<file path="config.mk">
export PLATFORM = asap7
export DESIGN_NAME = fm_slot_sequencer
export DESIGN_NICKNAME = d
export VERILOG_FILES = /design/src/rtl/fm_pkg.sv /design/src/rtl/fm_lfo_div.sv /design/src/rtl/fm_slot_sequencer.sv
export SDC_FILE = /design/constraint.sdc
export NUM_CORES = 1
export LEC_CHECK = 0
export BUFFER_PORTS_ARGS = -buffer_cell BUFx2_ASAP7_75t_R
export CORE_ASPECT_RATIO = 1.4
export CORE_MARGIN = 1
export CORE_UTILIZATION = 61
export CORNER = BC
export DETAILED_ROUTE_END_ITERATION = 16
export PLACE_DENSITY = 0.82
export SETUP_SLACK_MARGIN = 5.0
export SYNTH_ARGS = -nofsm -noshare
export SYNTH_HDL_FRONTEND = slang
export SYNTH_SLANG_ARGS = --single-unit
</file>
<file path="constraint.sdc">
# times in ps, capacitances in fF
create_clock -name clk -period 265 [get_ports clk]
set_clock_uncertainty 5 [all_clocks]
set_input_delay 13.25 -clock clk [delete_from_list [all_inputs] [get_ports clk]]
set_output_delay 13.25 -clock clk [all_outputs]
set_load 2 [all_outputs]
</file>
<file path="src/rtl/fm_pkg.sv">
// Shared FM sizing constants and types used by the slot sequencer and the phase generator.
package fm_pkg;

  localparam int unsigned FM_NUM_OPS = 36;
  localparam int unsigned FM_OP_W    = 6;
  localparam int unsigned FM_VIB_W   = 3;

  typedef logic [FM_OP_W-1:0]  op_idx_t;
  typedef logic [FM_VIB_W-1:0] vib_pos_t;

  typedef enum logic {
    IDLE = 1'b0,
    RUN  = 1'b1
  } seq_state_t;

endpackage

</file>
<file path="src/rtl/fm_lfo_div.sv">
// Frame-rate divider: counts completed frames and steps the 3-bit vibrato position on each wrap.
module fm_lfo_div
  import fm_pkg::*;
#(
  parameter int unsigned VIB_DIV_LOG2 = 10
) (
  input  logic     clk,
  input  logic     reset_n,
  input  logic     frame_done,
  output vib_pos_t vib_pos
);

  logic [VIB_DIV_LOG2-1:0] cnt_q, cnt_d;
  vib_pos_t                vib_q, vib_d;

  always_comb begin
    cnt_d = cnt_q;
    vib_d = vib_q;
    if (frame_done) begin
      cnt_d = cnt_q + VIB_DIV_LOG2'(1);
      if (&cnt_q) begin
        vib_d = vib_q + vib_pos_t'(1);
      end
    end
  end

  always_ff @(posedge clk or negedge reset_n) begin
    if (!reset_n) begin
      cnt_q <= '0;
      vib_q <= '0;
    end else begin
      cnt_q <= cnt_d;
      vib_q <= vib_d;
    end
  end

  assign vib_pos = vib_q;

endmodule

</file>
<file path="src/rtl/fm_slot_sequencer.sv">
// Walks the operator slots once per sample frame, issuing commit strobes and phase restarts
// for operators with a pending key-on.
module fm_slot_sequencer
  import fm_pkg::*;
#(
  parameter int unsigned NUM_OPS      = FM_NUM_OPS,
  parameter int unsigned SLOT_CYCLES  = 4,
  parameter int unsigned VIB_DIV_LOG2 = 10
) (
  input  logic     clk,
  input  logic     reset_n,
  input  logic     sample_tick,
  input  logic     keyon_set,
  input  op_idx_t  keyon_op,
  output op_idx_t  op_sel,
  output logic     next,
  output logic     restart,
  output vib_pos_t vib_pos,
  output logic     busy,
  output logic     frame_done,
  output logic     overrun
);

  localparam int unsigned     CYC_W    = (SLOT_CYCLES > 1) ? $clog2(SLOT_CYCLES) : 1;
  localparam logic [CYC_W-1:0] CYC_LAST = CYC_W'(SLOT_CYCLES - 1);
  localparam op_idx_t          OP_LAST  = op_idx_t'(NUM_OPS - 1);

  seq_state_t         state_q, state_d;
  op_idx_t            op_q, op_d;
  logic [CYC_W-1:0]   cyc_q, cyc_d;
  logic [NUM_OPS-1:0] pend_q, pend_d;
  logic               done_q, done_d;
  logic               ovr_q, ovr_d;
  logic               commit;
  logic               key_valid;
  logic               key_hit;
  logic               restart_c;

  always_comb begin
    state_d   = state_q;
    op_d      = op_q;
    cyc_d     = cyc_q;
    pend_d    = pend_q;
    done_d    = 1'b0;
    ovr_d     = ovr_q;
    commit    = (state_q == RUN) && (cyc_q == CYC_LAST);
    key_valid = keyon_set && (32'(keyon_op) < NUM_OPS);
    key_hit   = keyon_set && (keyon_op == op_q);
    restart_c = commit && (pend_q[op_q] || key_hit);

    // Clear after set so a same-cycle key-on on the committing slot is consumed by this restart.
    if (key_valid) pend_d[keyon_op] = 1'b1;
    if (commit)    pend_d[op_q]     = 1'b0;

    unique case (state_q)
      IDLE: begin
        // The frame_done clock still counts as the tail of the previous frame.
        if (sample_tick && !done_q) begin
          state_d = RUN;
          op_d    = '0;
          cyc_d   = '0;
        end
      end
      RUN: begin
        if (sample_tick) ovr_d = 1'b1;
        if (commit) begin
          cyc_d = '0;
          if (op_q == OP_LAST) begin
            state_d = IDLE;
            done_d  = 1'b1;
          end else begin
            op_d = op_q + op_idx_t'(1);
          end
        end else begin
          cyc_d = cyc_q + CYC_W'(1);
        end
      end
      default: state_d = IDLE;
    endcase
  end

  always_ff @(posedge clk or negedge reset_n) begin
    if (!reset_n) begin
      state_q <= IDLE;
      op_q    <= '0;
      cyc_q   <= '0;
      pend_q  <= '0;
      done_q  <= 1'b0;
      ovr_q   <= 1'b0;
    end else begin
      state_q <= state_d;
      op_q    <= op_d;
      cyc_q   <= cyc_d;
      pend_q  <= pend_d;
      done_q  <= done_d;
      ovr_q   <= ovr_d;
    end
  end

  fm_lfo_div #(
    .VIB_DIV_LOG2(VIB_DIV_LOG2)
  ) u_lfo_div (
    .clk        (clk),
    .reset_n    (reset_n),
    .frame_done (done_q),
    .vib_pos    (vib_pos)
  );

  assign op_sel     = op_q;
  assign next       = commit;
  assign restart    = restart_c;
  assign busy       = (state_q == RUN);
  assign frame_done = done_q;
  assign overrun    = ovr_q;

endmodule

</file>
== Word-level counts from Yosys, hierarchy flattened ==
Index checks and enable logic that the tools add are counted.
W data, S select, Z words.

* Bits in registers: 60
* Input port bits: 10
* Output and inout port bits: 14
* Logic and storage cells: 61

* Add/sub/neg operators: 4
* Order comparisons: 5
* Equal/unequal tests: 6
* Mux-type cells: 22
* Bitwise logic cells: 4
* Reduce and logical (&&, ||, !) cells: 12

{| class="wikitable"
|+ Operators by type and width
! cell !! number
|-
| $mux W36 || 2
|-
| $and A36 B36 Y36 || 1
|-
| $not A36 Y36 || 1
|-
| $or A36 B36 Y36 || 1
|-
| $mux W6 || 3
|-
| $lt A6 B7 Y1 const B || 2
|-
| $demux W1 S6 || 2
|-
| $ge A6 B1 Y1 const B || 2
|-
| $pmux W6 S2 || 1
|-
| $reduce_and A11 Y1 || 1
|-
| $add A10 B1 Y10 const B || 1
|-
| $mux W1 || 9
|-
| $logic_and A1 B1 Y1 || 7
|-
| $add A6 B1 Y6 const B || 1
|-
| $bmux W1 S6 || 1
|-
| $eq A6 B6 Y1 || 1
|-
| $eq A6 B6 Y1 const B || 1
|-
| $lt A6 B6 Y1 const B || 1
|-
| $ne A2 B2 Y1 const B || 3
|-
| $mux W2 || 2
|-
| $pmux W2 S2 || 1
|-
| $add A3 B1 Y3 const B || 1
|-
| $reduce_and A3 Y1 || 1
|-
| $add A2 B1 Y2 const B || 1
|-
| 6 further kinds || 6
|}

== Depth between registers and ports, before layout ==
Gate-level depths: netlist (run 1).

* Depth after elaboration: 8
* Depth in mapped cells: 7
* Depth with buffers taken out: 5

== By module ==
Synthesis (run 1) repeated with hierarchy kept, for this count alone.

* Cell total of the unflattened synthesis: 365
* Area total of the unflattened synthesis: 51.963 um^2

{| class="wikitable"
|+ By module, submodules not included
! module !! times used !! cells each !! area each (um^2) !! sequential area each (um^2)
|-
| fm_slot_sequencer || 1 || 319 || 43.376 || 17.817
|-
| fm_lfo_div || 1 || 46 || 8.588 || 4.928
|}

== Worst setup path after synthesis (run 1) ==
Ideal clock, no wire load.

* Path kind: register to register
* Start: register done_q, in the netlist frame_done
* End: register u_lfo_div.vib_q[2], in the netlist u_lfo_div.vib_pos[2]
* Setup time: 15.3 ps
* Data arrival time: 207.2 ps
* Required time: 244.7 ps
* Setup slack: 37.5 ps
* Cell stages (with the launch flop): 6
* Buffers on the path: 0
* Period minus slack after synthesis: 227.5 ps
* Cells stage by stage: DFFASRHQNx1 OR5x2 OR3x2 OR4x2 OR4x1 XNOR2x1

* Longest elaborated chain between the ends: 1

{| class="wikitable"
|+ Ends and longest elaborated chain
! element !! RTL line !! RTL
|-
| start, declared || fm_slot_sequencer.sv:32 || <nowiki>logic done_q, done_d;</nowiki>
|-
| start signal, assigned || fm_slot_sequencer.sv:95 || <nowiki>done_q <= done_d;</nowiki>
|-
| $reduce_and A11 Y1 (no source line) || - ||
|-
| end signal, assigned || fm_lfo_div.sv:33 || <nowiki>vib_q <= vib_d;</nowiki>
|-
| end, declared || fm_lfo_div.sv:14 || <nowiki>vib_pos_t vib_q, vib_d;</nowiki>
|}

Every way passes these cells.
A chain may end at the register's enable or synchronous reset.

== Final worst setup path (run 1) ==
* Start: register op_q[0], in the netlist op_sel[0]
* End: output restart

* Longest elaborated chain between the ends: 4
* Elaborated cells on any way between the ends: 6
* Classes of those cells: eq/ne (1); mux (2); reduce/logical (3)

{| class="wikitable"
|+ Ends and longest elaborated chain
! element !! RTL line !! RTL
|-
| start, declared || fm_slot_sequencer.sv:29 || <nowiki>op_idx_t op_q, op_d;</nowiki>
|-
| start signal, assigned || fm_slot_sequencer.sv:92 || <nowiki>op_q <= op_d;</nowiki>
|-
| $bmux W1 S6 / $eq A6 B6 Y1 (equally long branches) || fm_slot_sequencer.sv:49, fm_slot_sequencer.sv:48 ||
|-
| $mux W1 (implied by the code) / $logic_and A1 B1 Y1 (equally long branches) || fm_slot_sequencer.sv:49, fm_slot_sequencer.sv:48 ||
|-
| $logic_or A1 B1 Y1 * || fm_slot_sequencer.sv:49 || <nowiki>restart_c = commit && (pend_q[op_q] || key_hit);</nowiki>
|-
| $logic_and A1 B1 Y1 * || fm_slot_sequencer.sv:49 ||
|-
| end, declared || fm_slot_sequencer.sv:17 || <nowiki>output logic restart,</nowiki>
|}

Mark *: on every way between the ends. The rest lies on a longest branch, timed or not. The select of a mux whose other input is x is not followed.

==> results list, run 1 <==
- After synthesis, the largest family of logic cells by area is compound AO/OA/AOI/OAI gates.
* Die height: 12.8 um
- CTS tree: done
- The clock network accounts for 20.3% of the total power.
- Worst path buffer plus inverter count: 3
- Area share of xor/xnor cells in the synthesized design: 5.43%
- Min-delay worst type: primary input to flop
- Dividing total power by cell area gives a power density of 24500 mW/mm^2.
- In this run the power spent charging and discharging nets is 558 uW.
* Worst Tran Pin Value: 204 ps
- Fraction of registers with async set/reset: 100%
- Of all nets on the critical path, the largest fanout is 5.
- For this run, design rule violations remaining after detail routing come to 0.
- Counting every instance in the synthesized netlist gives 357.
- For this run, the slowest stage of the critical path takes 48 ps.
* Reg-to-reg critical path endpoint: u_lfo_div.vib_pos[2]
- Total standard cell area after synthesis: 50.8 sq um
- The repair_antennas step left the layout with diodes totalling 0.
- Combinational Power Share: 49.4%
- Clk Latency, worst-skew pair: 45 ps
- Unrepaired setup endpoints after global routing: true
- The slowest stage of the critical path belongs to the cell DFFASRHQNx1.
- Synthesis Warnings: 1
- Hold Crit Start: keyon_op[4]
- The count of buffers added on input and output ports is 23.
* Chip width: 9.71 um
- Static leakage power: 0.0301 uW
* Aggregate global routing overflow: 0
- The clock tree synthesis step divided the H-tree into 3 levels.
- Maximum clock frequency: 3810 MHz
- Final Net Count: 463
- The worst pin sits at a relative slew slack of 36.1%.
* CTS Root Cell: BUFx2
* Number of maximum-capacitance violations: 0
- After synthesis, flip-flops and latches occupy 44.8% of the total area.
* Number of global-route vias before repair: 3374
- The path with the worst hold slack has its endpoint at pend_q[8].
- The hold violation total from the final report came to 0.
- The routed layout has 3770 vias.
- In this run, the number of DRC markers left after iteration 0 of detailed routing was 70.
* Post-Route Hold Slack: 3.86 ps
- Detailed placement finished with a half-perimeter wire length of 756 um.
- Final count of negative-setup-slack endpoints: 0
- The die covers 124 sq um.
- Count of fill cells added during filler insertion: 394
- The cell family contributing the most delay on the critical path is simple AND/OR/NAND/NOR gates.
- Clock sinks: 60
* Setup TNS Final: 0 ps
- Global routing used 10.9% of the available tracks.
- The floorplan has 39 rows.
- At the worst endpoint, the required time is 247 ps.
- The run finished with clean final reports.
- The initial utilization of the core area, before any placement, comes to 62.9%.
* Worst-case register-to-register setup slack: 33 ps
* Standard cell core area: 80.7 sq um
- Synthesis-to-layout area growth: 19.0%
* Fraction of the mapped netlist area in compound gates: 23.4%
- Post-synthesis area per instance: 0.142 sq um
- Arrival time of data at the critical path endpoint: 244 ps
* First-pass GRT wire length: 1700 um
* Min cycle time layout: 263 ps
- CTS buffer count: 9
- 1st-pass router iterations: 4
- In the finished design, the share of the clock period the worst path needs comes to 99.1%.
- In this run switching power makes up 37.7% of total power.
* Max Slew Vio Count: 0
- The setup path with the least slack is of type flop to output pin.
* Clk pin slew, worst setup/hold paths: 23 ps
- VDD IR-drop max: 6.27 mV
- Post-detailed-route count of antenna-violating nets: 0
- The clock passes through at most 2 buffers.
- The signal on the critical path passes through BUFx10, BUFx12f, NAND2x1, OA211x2, OR4x1, AND5x1, OA31x2, BUFx3.
- Total detailed-routing wirelength: 1080 um
- Crit end category: output pin
- The post-route netlist has 34.3% of its cells at a drive strength greater than 1.
* Kind of launch point of the worst setup path: flop
* Number of storage elements in the synthesis netlist: 60
- Post-detailed-route via-to-cell ratio: 7.03
- Worst R2R Path Depth: 5
* Final weighted congestion in routability-driven placement: 0.581
* Simple logic cell fraction of the synthesized area: 19.1%
- Total internal power: 923 uW
* Relative contribution of sequential cells to total power: 30.2%
* Worst hold path cell count: 4
- Of the total synthesized cell area, the portion taken by full adders, half adders and majority gates is 0%.
- RR Startpoint: u_lfo_div.cnt_q[0]
* Synth cell types: 33
* Maximum number of pins on one net before global-route repair: 61
- In the synthesized netlist the dominant register cell turns out to be DFFASRHQNx1.
- Top library cells by usage in the layout, fill and taps aside: DFFASRHQNx1 (60), TIEHIx1 (60), INVx1 (45), BUFx2 (39), OA21x2 (32)
- After layout, the design draws a total of 1480 uW.
* Average wire per cell in the routed design: 2.01 um
* I/O pins: 24
cells in the mapped netlist (3+ instances only):
master	count	share of area [%]
XOR2x2	13	4.1
AND3x1	15	2.6
OR2x2	3	0.52
NOR2x1	6	1.0
DFFASRHQNx1	60	45
OR5x1	3	0.69
OR3x1	17	2.9
OA211x2	17	3.9
BUFx2	23	3.3
AND2x2	14	2.4
OA21x2	32	6.4
AOI22x1	3	0.86
INVx1	45	3.9
AND4x1	5	1.0
AO21x1	16	2.8
OR4x1	11	2.2
NAND2x1	24	4.1
AOI21x1	4	0.92
OAI21x1	28	6.4
area by class of cell:
class | count | area, sq um | area share (%)
Sequential cell | 60 | 22.7 | 37.6
Multi-Input combinational cell | 228 | 24.5 | 40.5
Tap cell | 78 | 2.27 | 3.76
Inverter | 45 | 1.97 | 3.26
Clock inverter | 1 | 0.0875 | 0.145
Timing Repair Buffer | 49 | 4.37 | 7.24
Tie cell | 60 | 2.62 | 4.34
Clock buffer | 15 | 1.88 | 3.11
state kept, by name, summed over array words and instances (netlist names):
name               cells
cyc_q                  2
op_sel                 6
frame_done             1
busy                   1
overrun                1
pend_q                36
u_lfo_div.vib_pos      3
u_lfo_div.cnt_q       10
worst register-to-register path, stage delays in order, from the launching register on:
cell,delay [ps]
DFFASRHQNx1,54
OR5x2,47
OR3x2,33
OR4x2,39
OR4x1,32
XNOR2x1,10
worst max-delay path by stage:
stage	start	endpoint	slack, ps	depth (start not counted)
final	op_sel[0]	restart	2	8
after floorplan	frame_done	u_lfo_div.vib_pos[2]	37	5
after global routing	op_sel[0]	restart	-4	8
after global placement	u_lfo_div.cnt_q[0]	u_lfo_div.vib_pos[2]	38	5
after CTS	op_sel[0]	restart	4	8
after detailed placement	u_lfo_div.cnt_q[0]	u_lfo_div.vib_pos[2]	36	5
power by group through the flow:
| stage | clock network (uW) | registers (uW) | logic (uW) |
|---|---|---|---|
| global placement | 0 | 466 | 613 |
| detailed placement | 0 | 468 | 617 |
| global route | 311 | 451 | 753 |
| CTS | 300 | 446 | 721 |
| floorplan | 0 | 438 | 560 |
| finish | 301 | 448 | 731 |
what timing repair did:
| item | 4_1_cts | 5_1_grt |
|---|---|---|
| gates cloned | 2 | 0 |
| endpoints found under the setup margin | 1 | 1 |
| hold buffers | 7 | 1 |
| setup buffers | 10 | 0 |
| gates resized for setup | 14 | 0 |
| hold endpoints to repair | 9 | 1 |
| pin swaps | 7 | 1 |
through the flow:
stage	std cells	util [%]	setup WS [ps]	cell area (sq um)
2_1_floorplan	416	-	37.5	53.4
3_3_place_gp	500	69.6	38.3	56.2
3_5_place_dp	500	69.6	35.8	56.2
4_1_cts	535	74.7	3.90	60.3
5_1_grt	536	74.8	-4.08	60.4
6_report	536	74.8	2.36	60.4
layer usage:
layer,global-route usage (%),share of wire [%],routed length (um),vias to the layer above
M1,-,-,-,1356
M2,22.3,31,339,2080
M3,25.1,57,621,304
M4,1.63,8.5,92,30
M6,0,0,0,0
M7,0,0,0,-
M5,3.42,2.4,26,0
cells by family after synthesis:
logic type,count (synthesis)
buffers and inverters,68
DFF,60
other,1
and+or+nand+nor,105
AOI/OAI and AO/OA,106
xor gates and xnor gates,17
Power figures use the tool's default switching activity.
==> inputs of run 2 (changes only) <==
PLACE_DENSITY = 0.92   (was 0.82)
==> run 2 against run 1 <==
The run now ends with setup timing unresolved. Die area unchanged. Largest power group unchanged. Register-to-register slack worse by 2 ps. Routed wire length down 3.9%. First-iteration DRC count up 24%. Via count down 2.1%. Setup slack worse by 4.7 ps. Final area down 2.2%. Clock power down 21%. Core utilization down 1.6 points. Non-clock buffer count down 6.
==> results list, run 2 (synthesized netlist as in run 1, its figures left out) <==
* CTS Root Cell: BUFx2
* Switching power total: 533 uW
* Largest reg by FF count: pend_q
* First-pass GRT wire length: 1660 um
- CTS max path bufs: 2
* VDD IR-drop max: 5.06 mV
- For the pin with the worst max-slew slack, the measured transition is 195 ps.
- Placement Rows: 39
- After detailed routing, the average wire length per cell comes to 1.96 um.
* Total internal power: 830 uW
- Smallest setup slack after layout: -2.30 ps
- Effective utilization at floorplan: 62.9%
- Arrival time of data at the critical path endpoint: 249 ps
- Min cycle time layout: 267 ps
* Die height: 12.8 um
- Ant. Diodes: 0
- The flow ran to the end, but the final reports show violations.
- Final count of negative-setup-slack endpoints: 1
- CTS tree: done
- During placement, the flow inserted port buffers numbering 23.
- The worst setup path is launched from a flop.
* First-iteration detailed-routing DRC count: 87
* Class of the most critical setup path: flop to output pin
- Final hold analysis gives a worst-case slack of 4.85 ps.
- Final Net Count: 457
* Area of placed instances: 56.0 sq um
- Combinational logic is responsible for 49.6% of the overall power.
* Unrepaired setup endpoints after global routing: true
* Die outline area: 124 sq um
* Violations in the final reports: setup timing
- Entering global routing, the biggest net connects 61 pins.
* Top library cells by usage in the layout, fill and taps aside: DFFASRHQNx1 (60), TIEHIx1 (60), INVx1 (45), BUFx2 (40), OA21x2 (32)
* HPWL after detailed placement: 769 um
- The number of global-route vias before repair was 3408.
- Global routing consumed, over all layers together, 10.5% of the routing resources.
- The register with the most flip-flops in the layout has 36 of them.
- Standard cell core area: 80.7 sq um
* Hold Fails Final Rpt: 0
- I/O pins: 24
- Sw Ratio: 39.1%
- P per Cell Area: 23100 mW/mm^2
* Chip width: 9.71 um
- Overall power consumption after layout is estimated at 1360 uW.
- After layout, the worst path uses 101% of the clock period.
* Total detailed-routing wirelength: 1040 um
- In the final layout, the share of cells above drive strength 1 is 33.0%.
* Crit end category: output pin
- For this design the static power due to leakage is 0.0287 uW.
* 1st-pass router iterations: 4
* Clk pin slew, worst setup/hold paths: 23 ps
- Clock sinks: 60
- The congestion estimate from routability-driven global placement came to 0.551.
- Max Slew Vio Count: 0
- Post-detailed-route count of antenna-violating nets: 0
- Clock latency on the worst-skew pair, taken at its later pin, is 46 ps.
- Clock share of power: 17.5%
- Headroom to the max-slew limit came out at 39.1%.
* Routed via count: 3692
- Max H-tree Level: 3
* Post-detailed-route via-to-cell ratio: 6.97
- The path class of the tightest hold or removal check is primary input to flop.
- CTS buffer count: 9
- Required @ worst endpoint: 247 ps
- Maximum clock frequency: 3740 MHz
- Synthesis-to-layout area growth: 16.4%
- Relative contribution of sequential cells to total power: 33.0%
- Of all nets on the critical path, the largest fanout is 21.
- DRC violation count after routing: 0
* Number of maximum-capacitance violations: 0
* Setup TNS Final: -2.30 ps
* Aggregate global routing overflow: 0
* Final Cell Area: 59.1 sq um
run 2: cell types whose count changed in the layout (fill, tap and decap cells not counted), sizes merged:
cell	before	now
INV	46	48
BUF	64	56
run 2: timing repair:
item                                    CTS  global route
hold buffers                              7             1
pin swaps                                 2             0
setup buffers                             5             0
gates cloned                              3             0
gates resized for setup                   2             0
hold endpoints to repair                  9             2
endpoints found under the setup margin    1             1
run 2: routing by layer:
metal  routed length [um]  track usage [%]  vias up  share of wire, %
M2                    313             19.8     2030                30
M3                    566             23.7      271                55
M7                      0                0        -                 0
M4                     95             2.24       46               9.2
M1                      -                -     1345                 -
M5                     62             5.57        0               6.0
M6                      0                0        0                 0
run 2: path summary, 6_finish.rpt:
kind                                 startpoint                    to  slack [ps]  depth (start not counted)
max reg2reg                  u_lfo_div.cnt_q[0]  u_lfo_div.vib_pos[2]          31                          5
max in group asynchronous               reset_n            pend_q[27]         206                          2
min in group asynchronous               reset_n               overrun           7                          2
min                                 keyon_op[4]            pend_q[32]           5                          4
min reg2reg                u_lfo_div.vib_pos[2]  u_lfo_div.vib_pos[2]          37                          2
max                                   op_sel[0]               restart          -2                          7
run 2: cell type report:
cell class	count	area, sq um
Tap cell	78	2.27
Multi-Input combinational cell	228	24.3
Sequential cell	60	22.7
Clock inverter	3	0.219
Inverter	45	1.97
Fill cell	395	21.7
Clock buffer	13	1.31
Timing Repair Buffer	43	3.60
Tie cell	60	2.62
run 2: power groups by stage:
stage | combinational [uW] | sequential, uW | clock, uW
floorplan | 560 | 438 | 0
global placement | 604 | 463 | 0
detailed placement | 609 | 466 | 0
CTS | 668 | 448 | 239
global route | 698 | 453 | 250
finish | 676 | 449 | 238
run 2: metrics by stage:
stage          utilization, %  std cells  worst slack, ps
2_1_floorplan               -        416             37.5
3_5_place_dp             69.4        498             35.3
4_1_cts                  73.1        529            -1.21
3_3_place_gp             69.4        498             38.9
6_report                 73.2        530            -2.30
5_1_grt                  73.2        530            -9.31
run 2: critical path, stage by stage (launching register included):
cell	delay (ps)
DFFASRHQNx1	56
BUFx4	39
NAND2x1	14
OA211x2	21
OA211x2	20
AO211x2	18
OA31x2	19
BUFx3	14
==> inputs of run 3 (changes only) <==
PLACE_DENSITY = 0.86   (was 0.92)
==> run 3 against run 2 <==
The flow finishes with violations (hold timing). Combinational power down 1%. Critical path type unchanged. Routed wire length shrank 1.8%. Flip-flop and latch count unchanged. Largest cell class unchanged. Global-route usage fell by 0.28 points. Final area down 1.1%. Via count fell by 1.7%. Sequential power up 0.9%.
==> results list, run 3 (synthesized netlist as in run 1, its figures left out) <==
- Clk pin slew, worst setup/hold paths: 19 ps
- Critical Path Most Common Cell: AND4x1
* Worst path buffer plus inverter count: 2
- Top fanout value on the critical path: 7
- Across the whole layout, storage elements account for 22.7 sq um.
- In this run the horizontal extent of the chip is 9.71 um.
- Number of maximum-capacitance violations: 0
* Final count of negative-setup-slack endpoints: 0
* Overall fraction of global-route tracks in use: 10.2%
- First-iteration detailed-routing DRC count: 117
- Final Net Count: 458
* Die height: 12.8 um
* Placement Rows: 39
* Average wire per cell in the routed design: 1.93 um
- Area of placed instances: 56.2 sq um
* CTS tree: done
- The floorplan step defined a core boundary enclosing 80.7 sq um.
- Synthesis-to-layout area growth: 15.0%
* Port Buf Inserts: 23
- Number of global-route vias before repair: 3282
- The kind of cell with the highest combined delay along the critical path is flip-flops.
- Worst Tran Pin Value: 198 ps
- The final reports fail on hold timing.
- The run finished, with violations left.
* RR Startpoint: u_lfo_div.cnt_q[0]
- Period Utilization, post-route: 99.3%
- The slowest stage of the critical path belongs to the cell DFFASRHQNx1.
- First-pass GRT wire length: 1600 um
- Once layout is complete, the utilization of the core stands at 72.4%.
- The total overflow left after global routing is 0.
- Largest reg by FF count: pend_q
* 1st-pass router iterations: 4
* Crit path launch: op_sel[0]
- Data on the critical path is required at its endpoint by 247 ps.
- Maximum number of pins on one net before global-route repair: 61
* DRC violation count after routing: 0
* Worst-path cell chain: BUFx6f, XOR2x2, AND4x1, AND4x1, AO211x2, OA31x2, BUFx3
- Crit end category: output pin
* I/O pins: 24
* Stage delay of the slowest cell on the critical path: 56 ps
- Summing all multi-input logic gate instances after layout gives 24.3 sq um.
* Final Cell Area: 58.4 sq um
* Post-detailed-route via-to-cell ratio: 6.88
- Min-delay worst type: primary input to async pin
- Die outline area: 124 sq um
- Routed via count: 3631
- VDD IR-drop max: 5.24 mV
- Detailed placement ended at an HPWL of 763 um.
- Clock sinks: 60
* Ant. Diodes: 0
- For the finished layout, the period the worst path requires is 263 ps.
* Number of flip-flops in the largest register: 36
* CTS Root Cell: BUFx2
- Share of layout cells above drive strength 1: 32.7%
- Top library cells by usage in the layout, fill and taps aside: DFFASRHQNx1 (60), TIEHIx1 (60), INVx1 (45), BUFx2 (44), OA21x2 (32)
- In this run the tightest slew margin relative to its limit is 38.0%.
- Maximum clock frequency: 3800 MHz
* Total chip power: 1290 uW
- CTS buffer count: 9
- Total detailed-routing wirelength: 1020 um
* Arrival time of data at the critical path endpoint: 245 ps
* Effective utilization at floorplan: 62.9%
- Post-detailed-route count of antenna-violating nets: 0
- The critical path in this run is classified as flop to output pin.
* Max H-tree Level: 3
- The filler cells instantiated in the layout total 409.
- Max Slew Vio Count: 0
- Final weighted congestion in routability-driven placement: 0.572
* P per Cell Area: 22100 mW/mm^2
- Clk Latency, worst-skew pair: 44 ps
- Kind of launch point of the worst setup path: flop
- Unrepaired setup endpoints after global routing: true
- Hold Fails Final Rpt: 3
- In this run the static leakage power is 0.0280 uW.
- CTS max path bufs: 2
* Post-Route Hold Slack: -1.28 ps
==> run 3: power by group <==
| group | switching, uW | total, uW | internal (uW) |
|---|---|---|---|
| logic | 336 | 666 | 330 |
| clock network | 106 | 170 | 63.9 |
| registers | 73.1 | 453 | 380 |
==> run 3: per-stage QoR <==
step                cells  TNS (ps)  setup WS [ps]
global placement      500         0           38.7
detailed placement    500         0           36.4
CTS                   526         0           3.93
finish                528         0           1.77
global route          528     -4.92          -4.92
floorplan             416         0           37.5
==> run 3: timing repair <==
action,4_1_cts,5_1_grt
gates resized for setup,1,0
endpoints found under the setup margin,1,1
hold endpoints to repair,6,2
hold buffers,5,2
cloned,2,0
setup buffers,6,0
pin swaps,3,0
==> run 3: final cells by class <==
type | count | share of cell area (%)
clock buffers | 13 | 1.62
inverters | 45 | 3.37
multi-input cells | 228 | 41.7
repair buffers | 44 | 6.01
flip-flops and latches | 60 | 38.9
well taps | 78 | 3.89
tie cells | 60 | 4.49
==> run 3: path summary, 6_finish.rpt <==
kind | slack, ps | to | depth (start not counted)
setup / recovery | 2 | restart | 7
hold / removal | -1 | overrun | 1
setup reg to reg | 33 | u_lfo_div.vib_pos[2] | 5
hold reg to reg | 37 | pend_q[32] | 1
max in group asynchronous | 214 | pend_q[14] | 1
min in group clk | 6 | pend_q[11] | 4
==> run 3: layer usage <==
| metal | share of wire [%] | GRT usage [%] | wire [um] | up-vias |
|---|---|---|---|---|
| M1 | - | - | - | 1343 |
| M2 | 31 | 20.4 | 320 | 2006 |
| M3 | 56 | 23.3 | 570 | 241 |
| M4 | 8.4 | 1.57 | 86 | 39 |
| M5 | 4.1 | 4.57 | 42 | 2 |
| M6 | 0 | 0 | 0 | 0 |
| M7 | 0 | 0 | 0 | - |
